===== config.mk =====
export PLATFORM = ihp-sg13g2
export DESIGN_NAME = store_buffer_ctrl
export DESIGN_NICKNAME = d
export VERILOG_FILES = /design/src/rtl/store_buffer_ctrl.sv
export SDC_FILE = /design/constraint.sdc
export NUM_CORES = 1
export LEC_CHECK = 0
export BUFFER_PORTS_ARGS = -buffer_cell sg13g2_buf_2
export CAP_MARGIN = 25
export CORE_ASPECT_RATIO = 0.7
export CORE_MARGIN = 25
export CORE_UTILIZATION = 30
export CTS_BUF_LIST = sg13g2_buf_8
export DETAILED_ROUTE_END_ITERATION = 10
export PLACE_DENSITY_LB_ADDON = 0.12
export SYNTH_ARGS = -nofsm -noshare
export SYNTH_HDL_FRONTEND = slang
export SYNTH_SLANG_ARGS = --single-unit

===== constraint.sdc =====
create_clock -name clk -period 4.1 [get_ports clk]
set_input_delay 0.82 -clock clk [delete_from_list [all_inputs] [get_ports clk]]
set_output_delay 0.82 -clock clk [all_outputs]
set_load 0.005 [all_outputs]

===== src/rtl/store_buffer_ctrl.sv =====
// In-order store queue drained to data memory over req/gnt, with youngest-match
// store-to-load forwarding and a stall when a load only partially overlaps queued bytes.
module store_buffer_ctrl #(
  parameter int DEPTH  = 4,
  parameter int ADDR_W = 32,
  parameter int DATA_W = 32
) (
  input  logic                clk,
  input  logic                rst_n,
  input  logic                st_valid,
  output logic                st_ready,
  input  logic [ADDR_W-1:0]   st_addr,
  input  logic [DATA_W-1:0]   st_data,
  input  logic [DATA_W/8-1:0] st_strb,
  input  logic                ld_valid,
  input  logic [ADDR_W-1:0]   ld_addr,
  input  logic [DATA_W/8-1:0] ld_strb,
  output logic                ld_hit,
  output logic [DATA_W-1:0]   ld_data,
  output logic                ld_stall,
  output logic                mem_req,
  input  logic                mem_gnt,
  output logic [ADDR_W-1:0]   mem_addr,
  output logic [DATA_W-1:0]   mem_wdata,
  output logic [DATA_W/8-1:0] mem_wstrb,
  input  logic                fence_req,
  output logic                fence_done,
  output logic                sb_empty,
  output logic                dbg_state
);

  localparam int STRB_W = DATA_W / 8;
  localparam int PTR_W  = $clog2(DEPTH);
  localparam int CNT_W  = PTR_W + 1;
  localparam int WA_W   = ADDR_W - 2;

  typedef enum logic {
    S_IDLE = 1'b0,
    S_REQ  = 1'b1
  } drain_state_t;

  logic [WA_W-1:0]   ent_addr [DEPTH];
  logic [DATA_W-1:0] ent_data [DEPTH];
  logic [STRB_W-1:0] ent_strb [DEPTH];

  logic [PTR_W-1:0]  head;
  logic [PTR_W-1:0]  tail;
  logic [CNT_W-1:0]  count;
  drain_state_t      state;
  drain_state_t      state_next;
  logic              fence_active;
  logic              fence_fire;
  logic              push;
  logic              pop;
  logic              full;

  logic              match_found;
  logic              any_overlap;
  logic              full_cover;
  logic [PTR_W-1:0]  lk_idx;
  logic [DATA_W-1:0] y_data;
  logic [STRB_W-1:0] y_strb;
  logic [DATA_W-1:0] byte_mask;

  logic              unused_addr_lsbs;
  assign unused_addr_lsbs = ^{st_addr[1:0], ld_addr[1:0]};

  // Handshakes: a store transfers on a rising edge with st_valid && st_ready, a drain
  // write on a rising edge with mem_req && mem_gnt; mem_req and the head fields hold until gnt.
  assign full     = (count == CNT_W'(DEPTH));
  assign sb_empty = (count == '0);
  assign st_ready = !full && !fence_active;
  assign push     = st_valid && st_ready;
  assign pop      = (state == S_REQ) && mem_gnt;

  assign mem_addr  = {ent_addr[head], 2'b00};
  assign mem_wdata = ent_data[head];
  assign mem_wstrb = ent_strb[head];
  assign dbg_state = state;

  always_ff @(posedge clk or negedge rst_n) begin
    if (!rst_n) begin
      head  <= '0;
      tail  <= '0;
      count <= '0;
    end else begin
      if (push) tail <= tail + PTR_W'(1);
      if (pop)  head <= head + PTR_W'(1);
      case ({push, pop})
        2'b10:   count <= count + CNT_W'(1);
        2'b01:   count <= count - CNT_W'(1);
        default: count <= count;
      endcase
    end
  end

  always_ff @(posedge clk or negedge rst_n) begin
    if (!rst_n) begin
      for (int i = 0; i < DEPTH; i++) begin
        ent_addr[i] <= '0;
        ent_data[i] <= '0;
        ent_strb[i] <= '0;
      end
    end else if (push) begin
      ent_addr[tail] <= st_addr[ADDR_W-1:2];
      ent_data[tail] <= st_data;
      ent_strb[tail] <= st_strb;
    end
  end

  always_ff @(posedge clk or negedge rst_n) begin
    if (!rst_n) state <= S_IDLE;
    else        state <= state_next;
  end

  // A push into an empty queue raises mem_req on the very next cycle.
  always_comb begin
    state_next = state;
    mem_req    = 1'b0;
    case (state)
      S_IDLE: begin
        if (count != '0 || push) state_next = S_REQ;
      end
      S_REQ: begin
        mem_req = 1'b1;
        if (mem_gnt && count <= CNT_W'(1) && !push) state_next = S_IDLE;
      end
      default: state_next = S_IDLE;
    endcase
  end

  // Fence completes one cycle after a cycle that saw the queue empty with nothing arriving.
  assign fence_fire = (fence_active || fence_req) && (count == '0) && !push;

  always_ff @(posedge clk or negedge rst_n) begin
    if (!rst_n) begin
      fence_active <= 1'b0;
      fence_done   <= 1'b0;
    end else begin
      fence_done <= fence_fire;
      if (fence_fire)     fence_active <= 1'b0;
      else if (fence_req) fence_active <= 1'b1;
    end
  end

  // Walk oldest to youngest so the last match seen is the youngest one.
  always_comb begin
    match_found = 1'b0;
    any_overlap = 1'b0;
    lk_idx      = '0;
    y_data      = '0;
    y_strb      = '0;
    for (int k = 0; k < DEPTH; k++) begin
      lk_idx = head + PTR_W'(k);
      if (CNT_W'(k) < count && ent_addr[lk_idx] == ld_addr[ADDR_W-1:2]) begin
        match_found = 1'b1;
        y_data      = ent_data[lk_idx];
        y_strb      = ent_strb[lk_idx];
        if ((ent_strb[lk_idx] & ld_strb) != '0) any_overlap = 1'b1;
      end
    end
  end

  always_comb begin
    byte_mask = '0;
    for (int b = 0; b < STRB_W; b++) begin
      byte_mask[8*b +: 8] = {8{ld_strb[b]}};
    end
  end

  assign full_cover = match_found && ((y_strb & ld_strb) == ld_strb);
  assign ld_hit     = ld_valid && full_cover;
  assign ld_stall   = ld_valid && !full_cover && any_overlap;
  assign ld_data    = ld_hit ? (y_data & byte_mask) : '0;

endmodule

===== ihp-sg13g2_excerpts/config.mk =====
# Some lines of ihp-sg13g2/config.mk
# The design's config.mk overrides what is set with ?=.
export DONT_USE_CELLS += \
sg13g2_lgcp_1 \
sg13g2_sighold \
sg13g2_slgcp_1 \
sg13g2_dfrbp_2
export CORE_MARGIN ?= 17.5
export PLACE_DENSITY ?= 0.65
export MIN_ROUTING_LAYER    ?= Metal2
export MAX_ROUTING_LAYER    ?= Metal5

===== ihp-sg13g2_excerpts/tech.lef =====
# Some lines of ihp-sg13g2/lef/sg13g2_tech.lef
LAYER Metal2
  TYPE ROUTING ;
  DIRECTION VERTICAL ;
  PITCH 0.48 ;
  WIDTH 0.20 ;
END Metal2
LAYER Metal3
  TYPE ROUTING ;
  DIRECTION HORIZONTAL ;
  PITCH 0.42 ;
  WIDTH 0.20 ;
END Metal3
LAYER Metal4
  TYPE ROUTING ;
  DIRECTION VERTICAL ;
  PITCH 0.48 ;
  WIDTH 0.20 ;
END Metal4
LAYER Metal5
  TYPE ROUTING ;
  DIRECTION HORIZONTAL ;
  PITCH 0.42 ;
  WIDTH 0.20 ;
END Metal5
# Some lines of ihp-sg13g2/lef/sg13g2_stdcell.lef
SITE CoreSite
  CLASS CORE ;
  SIZE 0.48 BY 3.78 ;
END CoreSite

===== ihp-sg13g2_excerpts/setRC.tcl =====
# Some lines of ihp-sg13g2/setRC.tcl
# kohm/um and pF/um, for estimates until the routed wires are extracted.
set_layer_rc -layer Metal2 -resistance 2.53519E-03 -capacitance 1.69121E-04
set_layer_rc -layer Metal3 -resistance 1.54329E-03 -capacitance 1.82832E-04
set_layer_rc -layer Metal4 -resistance 6.31424E-04 -capacitance 1.66454E-04
set_layer_rc -layer Metal5 -resistance 6.84051E-04 -capacitance 8.57431E-05
set_wire_rc -signal -resistance 2.07259E-03 -capacitance 1.73072E-04
set_wire_rc -clock -resistance 2.48603E-03 -capacitance 1.44812E-04

===== ihp-sg13g2_excerpts/cells.lib =====
/* An excerpt, not the whole library; the values are those that the flow read. It holds, for a
   selection of cell families, the type with the most instances after synthesis of run 1. It also
   covers part of the worst setup path after layout of run 1. Delay tables are given for some arcs
   of that path. The other tables are samples, cut to their first index points. Everything else is
   left out. */
/* ihp-sg13g2/lib/sg13g2_stdcell_typ_1p20V_25C.lib */
library (sg13g2_stdcell_typ_1p20V_25C) {
  delay_model : table_lookup;
  capacitive_load_unit (1,pf);
  leakage_power_unit : "1pW";
  time_unit : "1ns";
  voltage_unit : "1V";
  nom_temperature : 25;
  nom_voltage : 1.2;
  operating_conditions (sg13g2_stdcell_typ_1p20V_25C) {
    process : 1;
    temperature : 25;
    voltage : 1.2;
  }
  lu_table_template (TIMING_DELAY_7x7ds1) {
    variable_1 : input_net_transition;
    variable_2 : total_output_net_capacitance;
  }
  power_lut_template (passive_POWER_7x1ds1) {
    variable_1 : input_transition_time;
  }
  cell (sg13g2_a21oi_2) {
    area : 14.5152;
    pin (Y) {
      direction : "output";
      function : "!((A1*A2)+B1)";
      max_capacitance : 0.6;
      timing () {
        related_pin : "A2";
        timing_sense : negative_unate;
        timing_type : combinational;
        cell_rise (TIMING_DELAY_7x7ds1) {
          index_1 ("0.0186, 0.0966, 0.174, 0.3294, 0.6408, 1.263, 2.5074");
          index_2 ("0.001, 0.0468, 0.078, 0.1296, 0.216, 0.36, 0.6");
          values ( \
            "0.0509954, 0.185723, 0.276053, 0.425305, 0.674506, 1.09062, 1.78287", \
            "0.0785486, 0.218856, 0.309313, 0.458601, 0.708429, 1.12431, 1.81796", \
            "0.0945351, 0.246691, 0.338073, 0.487466, 0.737381, 1.15398, 1.84574", \
            "0.115043, 0.29586, 0.39299, 0.545452, 0.796008, 1.21197, 1.90491", \
            "0.139365, 0.374467, 0.487033, 0.653668, 0.913164, 1.33236, 2.02566", \
            "0.166534, 0.485578, 0.62723, 0.82579, 1.11708, 1.55978, 2.26214", \
            "0.203125, 0.633946, 0.824522, 1.08217, 1.43557, 1.9471, 2.70491" \
          );
        }
      }
    }
    pin (A1) {
      direction : "input";
      capacitance : 0.00581304;
      rise_capacitance : 0.00575811;
      fall_capacitance : 0.00586796;
    }
    pin (A2) {
      direction : "input";
      capacitance : 0.00608028;
      rise_capacitance : 0.00617136;
      fall_capacitance : 0.0059892;
    }
    pin (B1) {
      direction : "input";
      capacitance : 0.00564011;
      rise_capacitance : 0.00578165;
      fall_capacitance : 0.00549856;
    }
  }
  cell (sg13g2_buf_1) {
    area : 7.2576;
    cell_leakage_power : 110.317;
    pin (X) {
      direction : "output";
      function : "A";
      max_capacitance : 0.3;
    }
    pin (A) {
      direction : "input";
      capacitance : 0.00226339;
      rise_capacitance : 0.00229273;
      fall_capacitance : 0.00223405;
    }
  }
  cell (sg13g2_dfrbpq_1) {
    area : 48.9888;
    cell_leakage_power : 510.516;
    pin (Q) {
      direction : "output";
      function : "IQ";
      max_capacitance : 0.3;
    }
    pin (CLK) {
      direction : "input";
      capacitance : 0.00276968;
      rise_capacitance : 0.00296935;
      fall_capacitance : 0.00253673;
      internal_power () {
        rise_power (passive_POWER_7x1ds1) {
          index_1 ("0.0186, 0.0966, 0.174");
          values ( \
            "0.0110468, 0.0106605, 0.0106869" \
          );
        }
      }
    }
    pin (D) {
      direction : "input";
      capacitance : 0.00141962;
      rise_capacitance : 0.00140953;
      fall_capacitance : 0.00142972;
    }
    pin (RESET_B) {
      direction : "input";
      capacitance : 0.00508666;
      rise_capacitance : 0.00509659;
      fall_capacitance : 0.00507838;
    }
    ff (IQ,IQN) {
      clear : "RESET_B'";
      clocked_on : "CLK";
      next_state : "D";
    }
  }
  cell (sg13g2_mux2_1) {
    area : 18.144;
    cell_leakage_power : 246.339;
    pin (X) {
      direction : "output";
      function : "(!S*A0)+(S*A1)";
      max_capacitance : 0.3;
    }
    pin (A0) {
      direction : "input";
      capacitance : 0.00278055;
      rise_capacitance : 0.00282301;
      fall_capacitance : 0.00273808;
    }
    pin (A1) {
      direction : "input";
      capacitance : 0.00288461;
      rise_capacitance : 0.0029269;
      fall_capacitance : 0.00284232;
    }
    pin (S) {
      direction : "input";
      capacitance : 0.00505031;
      rise_capacitance : 0.00509659;
      fall_capacitance : 0.00500403;
    }
  }
  cell (sg13g2_nor2_1) {
    area : 7.2576;
    cell_leakage_power : 82.9235;
    pin (Y) {
      direction : "output";
      function : "!(A+B)";
      max_capacitance : 0.3;
    }
    pin (A) {
      direction : "input";
      capacitance : 0.00304068;
      rise_capacitance : 0.00301218;
      fall_capacitance : 0.00306918;
    }
    pin (B) {
      direction : "input";
      capacitance : 0.00291906;
      rise_capacitance : 0.00299277;
      fall_capacitance : 0.00284534;
    }
  }
  cell (sg13g2_o21ai_1) {
    area : 9.072;
    pin (Y) {
      direction : "output";
      function : "!((A1+A2)*B1)";
      max_capacitance : 0.3;
      timing () {
        related_pin : "A2";
        timing_sense : negative_unate;
        timing_type : combinational;
        cell_fall (TIMING_DELAY_7x7ds1) {
          index_1 ("0.0186, 0.0966, 0.174, 0.3294, 0.6408, 1.263, 2.5074");
          index_2 ("0.001, 0.0234, 0.039, 0.0648, 0.108, 0.18, 0.3");
          values ( \
            "0.0393224, 0.133673, 0.19786, 0.304057, 0.481726, 0.777599, 1.27088", \
            "0.0625656, 0.168741, 0.233757, 0.340186, 0.518086, 0.81456, 1.30742", \
            "0.0752713, 0.197652, 0.26575, 0.373535, 0.551716, 0.848064, 1.34173", \
            "0.0903018, 0.244209, 0.320506, 0.435625, 0.617644, 0.914489, 1.40805", \
            "0.105905, 0.314431, 0.408094, 0.540585, 0.739224, 1.04678, 1.54334", \
            "0.119384, 0.412472, 0.536391, 0.703169, 0.938571, 1.28172, 1.80436", \
            "0.127418, 0.532428, 0.707497, 0.935265, 1.23622, 1.65535, 2.25106" \
          );
        }
      }
    }
    pin (A1) {
      direction : "input";
      capacitance : 0.00337155;
      rise_capacitance : 0.00346418;
      fall_capacitance : 0.00327892;
    }
    pin (A2) {
      direction : "input";
      capacitance : 0.0033406;
      rise_capacitance : 0.00352754;
      fall_capacitance : 0.00315366;
    }
    pin (B1) {
      direction : "input";
      capacitance : 0.00320963;
      rise_capacitance : 0.00329962;
      fall_capacitance : 0.00311964;
    }
  }
  cell (sg13g2_xnor2_1) {
    area : 14.5152;
    cell_leakage_power : 194.767;
    pin (Y) {
      direction : "output";
      function : "!(A^B)";
      max_capacitance : 0.3;
    }
    pin (A) {
      direction : "input";
      capacitance : 0.00562179;
      rise_capacitance : 0.00565498;
      fall_capacitance : 0.0055886;
    }
    pin (B) {
      direction : "input";
      capacitance : 0.00508831;
      rise_capacitance : 0.00510961;
      fall_capacitance : 0.00506701;
    }
  }
}

After elaboration in Yosys (flattened, before gate mapping):

Cells that the tools add are included.

* register bits: 274

* multiplexer cells: 73
* bitwise logic cells: 12
* order comparisons: 11
* reductions and logical operators: 30
* equality and inequality tests: 8
* add/subtract/negate cells: 6

Operators with widths (count)
* 32-bit two-way mux: 14
* 30-bit two-way mux: 9
* 32-bit binary-select mux with 2-bit select: 4
* 30-bit binary-select mux with 2-bit select: 4
* 128-bit bitwise mux: 1
* 120-bit bitwise mux: 1
* 30-bit == test: 4
* 32-bit demux with 2-bit select: 1
* 30-bit demux with 2-bit select: 1
* 4-bit two-way mux: 13
* 32-bit AND: 1
* 4-bit binary-select mux with 2-bit select: 4
* 4-bit AND: 5
* 1-bit two-way mux: 17
* 16-bit bitwise mux: 1
* 1-bit logical AND: 16
* 4-bit nonzero test: 4
* 3-bit >= comparator, second input constant: 5
* 2-bit inverter with 3-bit output: 5
* 4-bit demux with 2-bit select: 1
* 1-bit by 3-bit less-than comparator with 1-bit output, first input constant: 2
* 2-bit by 3-bit less-than comparator with 1-bit output, first input constant: 2
* 3-bit case mux with 2 select lines: 1
* 2-bit by 1-bit adder with 2-bit output, second input constant: 2
* other kinds (16): 22

Longest topological paths before layout:

Gate-level depths: netlist of run 1.

* word-level depth: 16
* depth in mapped cells: 16

Worst setup path before layout of run 1:

Ideal clock, no wire load.

* kind: in2out
* start: input port ld_addr[23]
* end: output port ld_data[23]
* slack: 992 ps
* path buffers: 4
* stages on the path: 14
* data arrival time: 2288 ps
* cell sequence: buf_1 inv_1 o21ai_1 or4_1 a21oi_1 and4_1 and3_1 buf_1 a21o_1 o21ai_1 a21oi_2 buf_8 buf_16 and3_1

* word-level cells in the longest chain between the ends: 11
* elaborated cells between the ends (all ways): 26
* classes of those cells: eq/ne (5); mux (13); bitwise (2); reduce/logical (6)

Ends and longest elaborated chain
* from (decl): line 16 `input logic [ADDR_W-1:0] ld_addr,`
* 30-bit == test: line 155 `if (CNT_W'(k) < count && ent_addr[lk_idx] == ld_addr[ADDR_W-1:2]) begin`
* 1-bit logical AND: line 155
* 4-bit two-way mux (4 in a row): line 155
* 4-bit AND: line 171 `assign full_cover = match_found && ((y_strb & ld_strb) == ld_strb);`
* 4-bit == test: line 171
* 1-bit logical AND (*): line 171
* 1-bit logical AND (*): line 172 `assign ld_hit = ld_valid && full_cover;`
* net ld_hit: line 18 `output logic ld_hit,`
* 32-bit two-way mux (*): line 174 `assign ld_data = ld_hit ? (y_data & byte_mask) : '0;`
* to (decl): line 19 `output logic [DATA_W-1:0] ld_data,`

Mark *: on every way through the listed nets, which the timed path passes. The rest lies on a longest branch.

Final worst setup path of run 1:

* start: register head[1]
* end: output port ld_data[1]

* word-level cells in the longest chain between the ends: 15
* elaborated cells between the ends (all ways): 69
* classes of those cells: add/sub (3); eq/ne (5); mux (49); bitwise (6); reduce/logical (6)

Ends and longest elaborated chain
* from (decl): line 46 `logic [PTR_W-1:0] head;`
* from (signal assigned): line 88 `if (pop) head <= head + PTR_W'(1);`
* 2-bit by 1-bit adder with 2-bit output / 2-bit inverter with 3-bit output (equally long branches)
* 2-bit inverter with 3-bit output (not written as such) / 30-bit binary-select mux with 2-bit select (equally long branches): line 155, 157, 158
* 30-bit binary-select mux with 2-bit select / 30-bit two-way mux (equally long branches): line 155
* 30-bit two-way mux (not written as such): line 155
* 30-bit two-way mux (not written as such) / 30-bit == test (equally long branches): line 155
* 30-bit == test / 1-bit logical AND (equally long branches): line 155
* 1-bit logical AND / 4-bit two-way mux (equally long branches): line 155
* 4-bit two-way mux (3 in a row): line 155
* 4-bit AND: line 171
* 4-bit == test: line 171
* 1-bit logical AND: line 171
* 1-bit logical AND: line 172
* 32-bit two-way mux (*): line 174

Mark *: on every way between the ends. The rest lies on a longest branch, timed or not. The select of a mux whose other input is x is not followed.

The excerpt's cells in the synthesized netlist of run 1:

Cells by type
* mux2_1: count 693, area 12573.8 um^2
* dfrbpq_1: count 274, area 13422.9 um^2
* buf_1: count 120, area 870.9 um^2
* nor2_1: count 113, area 820.1 um^2
* xnor2_1: count 85, area 1233.8 um^2
* o21ai_1: count 38, area 344.7 um^2
* a21oi_2: count 1, area 14.5 um^2
* types not in the excerpt (30): count 671, area 7531.0 um^2
* total: count 1995, area 36811.8 um^2

Cell delays on the worst setup path of the routed design of run 1:

Extracted parasitics: loads include the wires, and delays are computed at the effective capacitance, not at the whole load.

* kind: reg2out
* clock arrival at the launching flip-flop: 0.3134 ns

Arcs
* dfrbpq_2: timing arc CLK->Q, edges rise->rise, input wire delay 0.0000 ns, input transition 0.0329 ns, output load 0.0520 pF, arc delay 0.2524 ns
* buf_4: timing arc A->X, edges rise->rise, input wire delay 0.0025 ns, input transition 0.1122 ns, output load 0.0447 pF, arc delay 0.1545 ns
* buf_8: timing arc A->X, edges rise->rise, input wire delay 0.0012 ns, input transition 0.0616 ns, output load 0.0478 pF, arc delay 0.0947 ns
* mux2_1: timing arc S->X, edges rise->fall, input wire delay 0.0013 ns, input transition 0.0374 ns, output load 0.0408 pF, arc delay 0.2520 ns
* mux2_1: timing arc A1->X, edges fall->fall, input wire delay 0.0010 ns, input transition 0.1399 ns, output load 0.0116 pF, arc delay 0.1786 ns
* xnor2_1: timing arc B->Y, edges fall->fall, input wire delay 0.0002 ns, input transition 0.0612 ns, output load 0.0410 pF, arc delay 0.2530 ns
* nor4_1: timing arc B->Y, edges fall->rise, input wire delay 0.0017 ns, input transition 0.2589 ns, output load 0.0043 pF, arc delay 0.2076 ns
* buf_2: timing arc A->X, edges rise->rise, input wire delay 0.0000 ns, input transition 0.1493 ns, output load 0.0647 pF, arc delay 0.2057 ns
* o21ai_1: timing arc B1->Y, edges rise->fall, input wire delay 0.0032 ns, input transition 0.1384 ns, output load 0.0085 pF, arc delay 0.0992 ns
* nor4_2: timing arc D->Y, edges fall->rise, input wire delay 0.0001 ns, input transition 0.0827 ns, output load 0.0272 pF, arc delay 0.2412 ns
* a21o_1: timing arc A1->X, edges rise->rise, input wire delay 0.0007 ns, input transition 0.2789 ns, output load 0.0044 pF, arc delay 0.1783 ns
* o21ai_1: timing arc A2->Y, edges rise->fall, input wire delay 0.0000 ns, input transition 0.0397 ns, output load 0.0105 pF, arc delay 0.0868 ns
* a21oi_2: timing arc A2->Y, edges fall->rise, input wire delay 0.0001 ns, input transition 0.0835 ns, output load 0.0100 pF, arc delay 0.1014 ns
* buf_8: timing arc A->X, edges rise->rise, input wire delay 0.0001 ns, input transition 0.0697 ns, output load 0.0928 pF, arc delay 0.1132 ns
* buf_2: timing arc A->X, edges rise->rise, input wire delay 0.0036 ns, input transition 0.0602 ns, output load 0.0306 pF, arc delay 0.1214 ns
* and3_1: timing arc B->X, edges rise->rise, input wire delay 0.0005 ns, input transition 0.0722 ns, output load 0.0076 pF, arc delay 0.1423 ns
* buf_2: timing arc A->X, edges rise->rise, input wire delay 0.0001 ns, input transition 0.0500 ns, output load 0.0093 pF, arc delay 0.0839 ns

* data arrival time: 3.0961 ns
* required time: 3.2800 ns
* slack: 0.1839 ns

==> results by group, run 1 <==
Worst hold path
  – Hold path start: ent_data[83]$_DFFE_PN0P_
  – Hold Crit Depth: 1
  – Hold Path Class: flip-flop to flip-flop
  – Worst Hold Endpoint: ent_data[83]$_DFFE_PN0P_

Critical path
  – R2R depth: 7
  – Worst reg2reg endpoint: ent_data[16]$_DFFE_PN0P_
  – Critical Path Start Type: flip-flop
  – Worst setup path category: flip-flop to output port
  – CP max FO: 8
  – Crit path required time: between 3 and 4 ns
  – Crit path capture type: output port
  – FF-to-FF Start: count[0]$_DFFE_PN0P_
  – R2r setup slk: 1.94 ns
  – Critical Path AT: between 3 and 4 ns

Timing
  – Final setup violation count: 0
  – Final period utilization: 0.955
  – Fmax: about 260 MHz
  – Max Slew Vio Count: 0
  – Final min period: 3.92 ns
  – Total negative setup slack: 0 ns
  – Final Hold Fails: 0
  – Hold Slack: about 0.33 ns
  – Max-fanout violation count: 0
  – Slew headroom: 0.757
  – Worst-Margin Slew: 0.610 ns
  – Final WS setup: between 0.15 and 0.2 ns
  – Skew final: approximately 0.016 ns
  – RSZ-0062 raised after global routing: false

Clock network
  – H-tree levels: 3
  – Skew-Pair Late Insertion Delay: approximately 0.33 ns
  – Root buffer cell: buf_8
  – CTS Buf Count: between 40 and 50
  – Clock-pin slew on the worst setup and hold paths: roughly 0.030 ns
  – CTS max path bufs: 3
  – CTS Hold Bufs: 0
  – CTS sink count: approximately 270
  – TritonCTS clock tree: built

Routing
  – WL final: around 100000 um
  – Via/cell ratio: 6.91
  – WL/cell: 44.2 um
  – Pre-antenna DRT Iters: 4
  – Drt initial violations: ~830
  – Drc violations: 0
  – Routed Antenna Nets: 0
  – Total number of vias: 16200

Global route
  – Number of global-route vias before repair: 17800
  – Grt Metal3 use: 0.151
  – First-pass GRT wire length: 147000 um
  – Antenna violations before repair: 0
  – GR peak layer: Metal2
  – GRT overflow: 0
  – GR Util Metal2: 0.175
  – GRT Total Usage: 0.0815
  – GR Util Metal4: 0.000857
  – Largest net degree at the start of global routing: 9

Synth
  – Sequential share of the synthesized area: 0.365
  – Syn Inst Count: 1995
  – Most area-hungry cell type in the Yosys netlist: dfrbpq_1
  – Warning count from the yosys run: 1
  – Largest cells by area after synthesis: dfrbpq_1 (36%), mux2_1 (34%), xnor2_1 (3.4%)
  – Complex-gate fraction of the synthesized area: 0.0538
  – Xor/xnor cell area share of the yosys netlist: 0.0351
  – Largest family of logic cells by synthesized area: multiplexers
  – Yosys top cell area share: 0.365
  – Area share of and/or/nand/nor cells after synthesis: 0.120
  – Distinct cells, synth: 37
  – Mux share of post-synthesis cell area: 0.354
  – #FFs+latches synth: between 200 and 300
  – Avg Inst Size Synth: 18.5 um^2
  – Cell Area, Synth: ~37000 um^2

Final layout
  – Nets@finish: 2447
  – Final cell count without fillers: approximately 2300
  – Fraction of layout cells with a size suffix above 1: 0.151
  – Final core utilization: 0.330
  – Area grow syn2layout: 9.23%
  – Antenna Cells: 0
  – Fin area: between 40000 and 50000 um^2

Floorplanning
  – Starting Density: 0.303
  – Core Rows: 77
  – Width of the die: around 470 um
  – Full die area: between 150000 and 200000 um^2
  – Tap cells: 0
  – I/O pins: about 220
  – Die Ht: 343 um
  – Core Region: about 120000 um^2

Place
  – Pre-CTS WS: approximately 0.12 ns
  – Routability cong.: ~0.53
  – I/O Buffers: 210
  – DP HPWL: 85900 um
  – Placed Cells: about 2300
  – Post-placement cell area: between 30000 and 40000 um^2

Power
  – Leak pwr: 5310 nW
  – PwrDens: between 300 and 400 nW/um^2
  – Max rail drop VDD: roughly 7.5 mV
  – Total power: 15.7 mW

Status
  – Status: finished clean

Run
  – Max Cap Viol: 0
-- metal layers --
layer,part of all wire,wire (um)
Metal3,0.50,51900
Metal4,0.017,1760
Metal2,0.48,49600
Metal5,0.0041,430
-- critical path, stage by stage (launching register included) --
cell	delay, ns
dfrbpq_2	0.25
buf_4	0.15
buf_8	0.09
mux2_1	0.25
mux2_1	0.18
xnor2_1	0.25
nor4_1	0.21
buf_2	0.21
o21ai_1	0.10
nor4_2	0.24
a21o_1	0.18
o21ai_1	0.09
a21oi_2	0.10
buf_8	0.11
buf_2	0.12
and3_1	0.14
buf_2	0.08
-- cell families after synthesis --
group | after synthesis
other cells | 1
mux | 707
xor+xnor | 89
flops | 274
buf+inv | 272
simple gates | 475
compound gates | 177
-- cells in the mapped netlist --
master / n
and4_1: 10
or3_1: 2
a22oi_1: 63
buf_4: 17
dfrbpq_1: 274
a21oi_1: 26
buf_16: 9
a21oi_2: 1
nor2_1: 113
xor2_1: 4
and2_1: 14
nor4_1: 80
o21ai_1: 38
nor3_1: 21
nand2b_1: 14
inv_2: 1
and3_1: 35
mux2_2: 4
or4_1: 5
inv_4: 1
nor4_2: 3
tielo: 1
xnor2_1: 85
nand2_1: 71
nand3b_1: 1
or2_1: 26
buf_2: 40
mux4_1: 10
nor2b_1: 9
mux2_1: 693
nand4_1: 23
a21o_1: 5
a221oi_1: 44
inv_1: 68
buf_8: 16
buf_1: 120
nand3_1: 48
-- worst max path at each step --
stage               slack [ns]           to  cells past startpoint           startpoint
floorplan                 0.99  ld_data[23]                     14          ld_addr[23]
global placement          0.12   ld_data[0]                     16          ld_addr[10]
detailed placement        0.12  ld_data[23]                     16          ld_addr[10]
CTS                       0.03  ld_data[23]                     14  head[1]$_DFFE_PN0P_
global route            0.0001   ld_data[1]                     16  head[1]$_DFFE_PN0P_
finish                    0.18   ld_data[1]                     16  head[1]$_DFFE_PN0P_
-- state kept, by name (all words and copies together) (netlist names) --
register	count
ent_addr	120
count	3
ent_strb	16
tail	2
head	2
fence_active	1
fence_done	1
dbg_state	1
ent_data	128
-- power breakdown --
part           switching (mW)  internal (mW)
registers               0.696           5.38
clock network           0.760          0.905
logic                    3.85           4.14
total                    5.31           10.4
-- cell usage in the layout, fill, tap and decap left out, drive strengths merged, types with 14 or more instances in the layout --
cell type and instances:
a21oi 27, a221oi 44, a22oi 63, and2 14, and3 35, buf 546
dfrbpq 274, inv 77, mux2 697, nand2 71, nand2b 14, nand3 48
nand4 23, nor2 113, nor3 21, nor4 83, o21ai 38, or2 26
xnor2 85
-- repair_timing --
item / in CTS / in global routing
pin swaps: 1 / 11
setup endpoints to repair: 32 / 32
hold endpoints to repair: 0 / 0
gates resized for setup: 7 / 30
cloned: 0 / 0
setup buffers: 0 / 3
-- final cells by class --
type,count,area (um^2)
repair buffers,496,4330
clock buffers,50,1180
fillers,7931,81500
tie cells,2,14.5
inverters,70,388
flip-flops and latches,274,13400
clock inverters,7,43.5
multi-input cells,1448,20800
(Power assumes the default switching activity.)
==> run 2: changes to the inputs <==
ABC_AREA = 1   (was default)
==> results by group, run 2 <==
Floorplanning
  – Core Rows: 79
  – I/O pins: 217
  – Width of the die: approximately 480 um
  – Tap cells: 0
  – Die Ht: between 300 and 400 um
  – Full die area: between 150000 and 200000 um^2
  – Core Region: 128000 um^2
  – Starting Density: 0.303

Final layout
  – FF/Latch Area: between 10000 and 15000 um^2
  – Final core utilization: 0.323
  – Top reg by flops: ent_data
  – Area of the multi-input gates: 20300 um^2
  – Commonest non-fill, non-tap cells in the layout: nand2_1 (1083), o21ai_1 (573), buf_1 (333), dfrbpq_1 (273), inv_1 (269)
  – Biggest regs: ent_data (128), ent_addr (120), ent_strb (16)
  – Final cell count without fillers: between 3000 and 4000
  – Area grow syn2layout: 6.35%
  – Antenna Cells: 0
  – Nets@finish: between 3000 and 4000
  – FILL cells: ~9000
  – Fraction of layout cells with a size suffix above 1: 0.115
  – Most common cell after layout, fill and taps aside: nand2_1
  – Max reg flops: around 130

Timing
  – Fmax: between 200 and 300 MHz
  – Final period utilization: 0.919
  – Worst-Margin Slew: 0.458 ns
  – Final min period: between 3 and 4 ns
  – Final setup violation count: 0
  – Total negative setup slack: 0 ns
  – Max Slew Vio Count: 0
  – Hold Slack: between 0.2 and 0.3 ns
  – Slew headroom: 0.817
  – Skew final: between 0.02 and 0.03 ns
  – Max-fanout violation count: 0
  – Final Hold Fails: 0
  – RSZ-0062 raised after global routing: false

Synth
  – Most frequent cell after synthesis: nand2_1
  – Warning count from the yosys run: 1
  – Syn Inst Count: 3240
  – Commonest cells in the netlist: nand2_1 (1084), o21ai_1 (573), dfrbpq_1 (274)
  – Yosys top cell area share: 0.345
  – Most area-hungry cell type in the Yosys netlist: dfrbpq_1
  – Largest cells by area after synthesis: dfrbpq_1 (34%), nand2_1 (20%), o21ai_1 (13%)
  – Avg Inst Size Synth: between 10 and 15 um^2
  – Cell Area, Synth: around 40000 um^2
  – Distinct cells, synth: 30
  – Sequential share of the synthesized area: 0.345
  – Synth Flop Type: dfrbpq_1
  – #FFs+latches synth: 274

Routing
  – Via/cell ratio: 5.80
  – Pre-antenna DRT Iters: 5
  – Top Layer Used: Metal5
  – WL/cell: roughly 30 um
  – Routed Metal2 length: approximately 48000 um
  – WL Metal4: just under 900 um
  – WL final: about 110000 um
  – Metal3 wire len: 60500 um
  – Drc violations: 0
  – Routed Antenna Nets: 0
  – Drt initial violations: about 860
  – Total number of vias: roughly 21000

Clock network
  – CTS sink count: 274
  – Clock-pin slew on the worst setup and hold paths: around 0.040 ns
  – H-tree levels: 3
  – CTS Buf Count: between 40 and 50
  – Skew-Pair Late Insertion Delay: between 0.3 and 0.4 ns
  – TritonCTS clock tree: built
  – CTS Hold Bufs: 0
  – CTS max path bufs: 3
  – Root buffer cell: buf_8

Critical path
  – R2R depth: 8
  – Crit path required time: around 3.3 ns
  – Setup crit start: head[0]$_DFFE_PN0P_
  – Critical Path Start Type: flip-flop
  – Crit path capture type: output port
  – Worst setup path category: flip-flop to output port
  – Critical Path AT: 2.95 ns
  – CP max FO: 8
  – FF-to-FF Start: count[2]$_DFFE_PN0P_

Global route
  – First-pass GRT wire length: 159000 um
  – GRT overflow: 0
  – Largest net degree at the start of global routing: 9
  – GRT Total Usage: 0.0830
  – Antenna violations before repair: 1
  – Number of global-route vias before repair: between 20000 and 25000

Power
  – Leak pwr: 5530 nW
  – PwrDens: around 370 nW/um^2
  – Total power: ~16 mW
  – Max rail drop VDD: 14.8 mV

Place
  – I/O Buffers: 210
  – DP HPWL: 92300 um
  – Routability cong.: 0.508
  – Placed Cells: between 3000 and 4000

Worst hold path
  – Hold Crit Depth: 2
  – Hold path start: ent_data[46]$_DFFE_PN0P_
  – Hold Path Class: flip-flop to flip-flop

Status
  – Status: finished clean

Run
  – Max Cap Viol: 0
==> run 2: kinds of logic (layout without fill, tap and decap cells) <==
family	after synthesis	after routing	share of synthesized area
AND/OR/NAND/NOR	1679	1679	0.338
AO/OA/AOI/OAI	729	729	0.171
buffers and inverters	523	924	0.133
flip-flops	274	274	0.345
XOR/XNOR	34	34	0.0127
other	1	2	0.000186
==> run 2: metal layers <==
layer | GRT usage | vias up
Metal4 | 0 | 7
Metal1 | - | 11300
Metal3 | 0.170 | 147
Metal2 | 0.160 | 9618
Metal5 | 0 | -
==> run 2: worst paths after layout <==
path / to / slack [ns]
worst max-delay path: ld_data[19] / 0.33
worst min-delay path: ent_data[46]$_DFFE_PN0P_ / 0.29
worst max register to register: ent_data[71]$_DFFE_PN0P_ / 1.98
worst min register to register: ent_data[46]$_DFFE_PN0P_ / 0.29
max in group asynchronous: ent_data[102]$_DFFE_PN0P_ / 2.26
min in group asynchronous: ent_addr[77]$_DFFE_PN0P_ / 0.95
==> run 2: final cells by class <==
type / instances / share of cell area
Multi-Input combinational cell: 2442 / 0.491
Clock inverter: 4 / 0.000613
Tie cell: 2 / 0.000350
Clock buffer: 49 / 0.0279
Timing Repair Buffer: 598 / 0.119
Inverter: 273 / 0.0365
Sequential cell: 274 / 0.324
==> run 2: critical path, stage by stage (launching register included) <==
cell and delay [ns]:
dfrbpq_2 0.25, buf_4 0.16, buf_2 0.13, buf_1 0.14, buf_1 0.15, nand2_1 0.06
nand2_1 0.09, nand2_2 0.07, nand3_1 0.05, nand2_1 0.07, nor2_1 0.20, nand2_1 0.11
nor2_2 0.08, nand2_2 0.08, buf_4 0.13, nor3_1 0.13, nor2b_1 0.07, nand2_2 0.04
nand2_2 0.07, nand3_1 0.05, buf_4 0.11, buf_8 0.09, buf_2 0.15, nor3_2 0.05
buf_2 0.10
==> run 2: power breakdown <==
group | internal (mW) | total [mW] | switching (mW)
Clock | 0.885 | 1.66 | 0.775
Sequential | 5.34 | 5.96 | 0.618
Combinational | 2.72 | 7.89 | 5.17
==> run 2: stage by stage <==
step	setup slack (ns)	cell area (um^2)
2_1_floorplan	1.26	39000
3_3_place_gp	0.303	40100
3_5_place_dp	0.312	40100
4_1_cts	0.0432	41300
5_1_grt	0.00479	41400
6_report	0.330	41400
==> run 2: what timing repair did <==
| item | 4_1_cts | 5_1_grt |
|---|---|---|
| pin swaps | 0 | 3 |
| gates resized for setup | 7 | 27 |
| setup endpoints to repair | 26 | 33 |
| setup buffers | 0 | 3 |
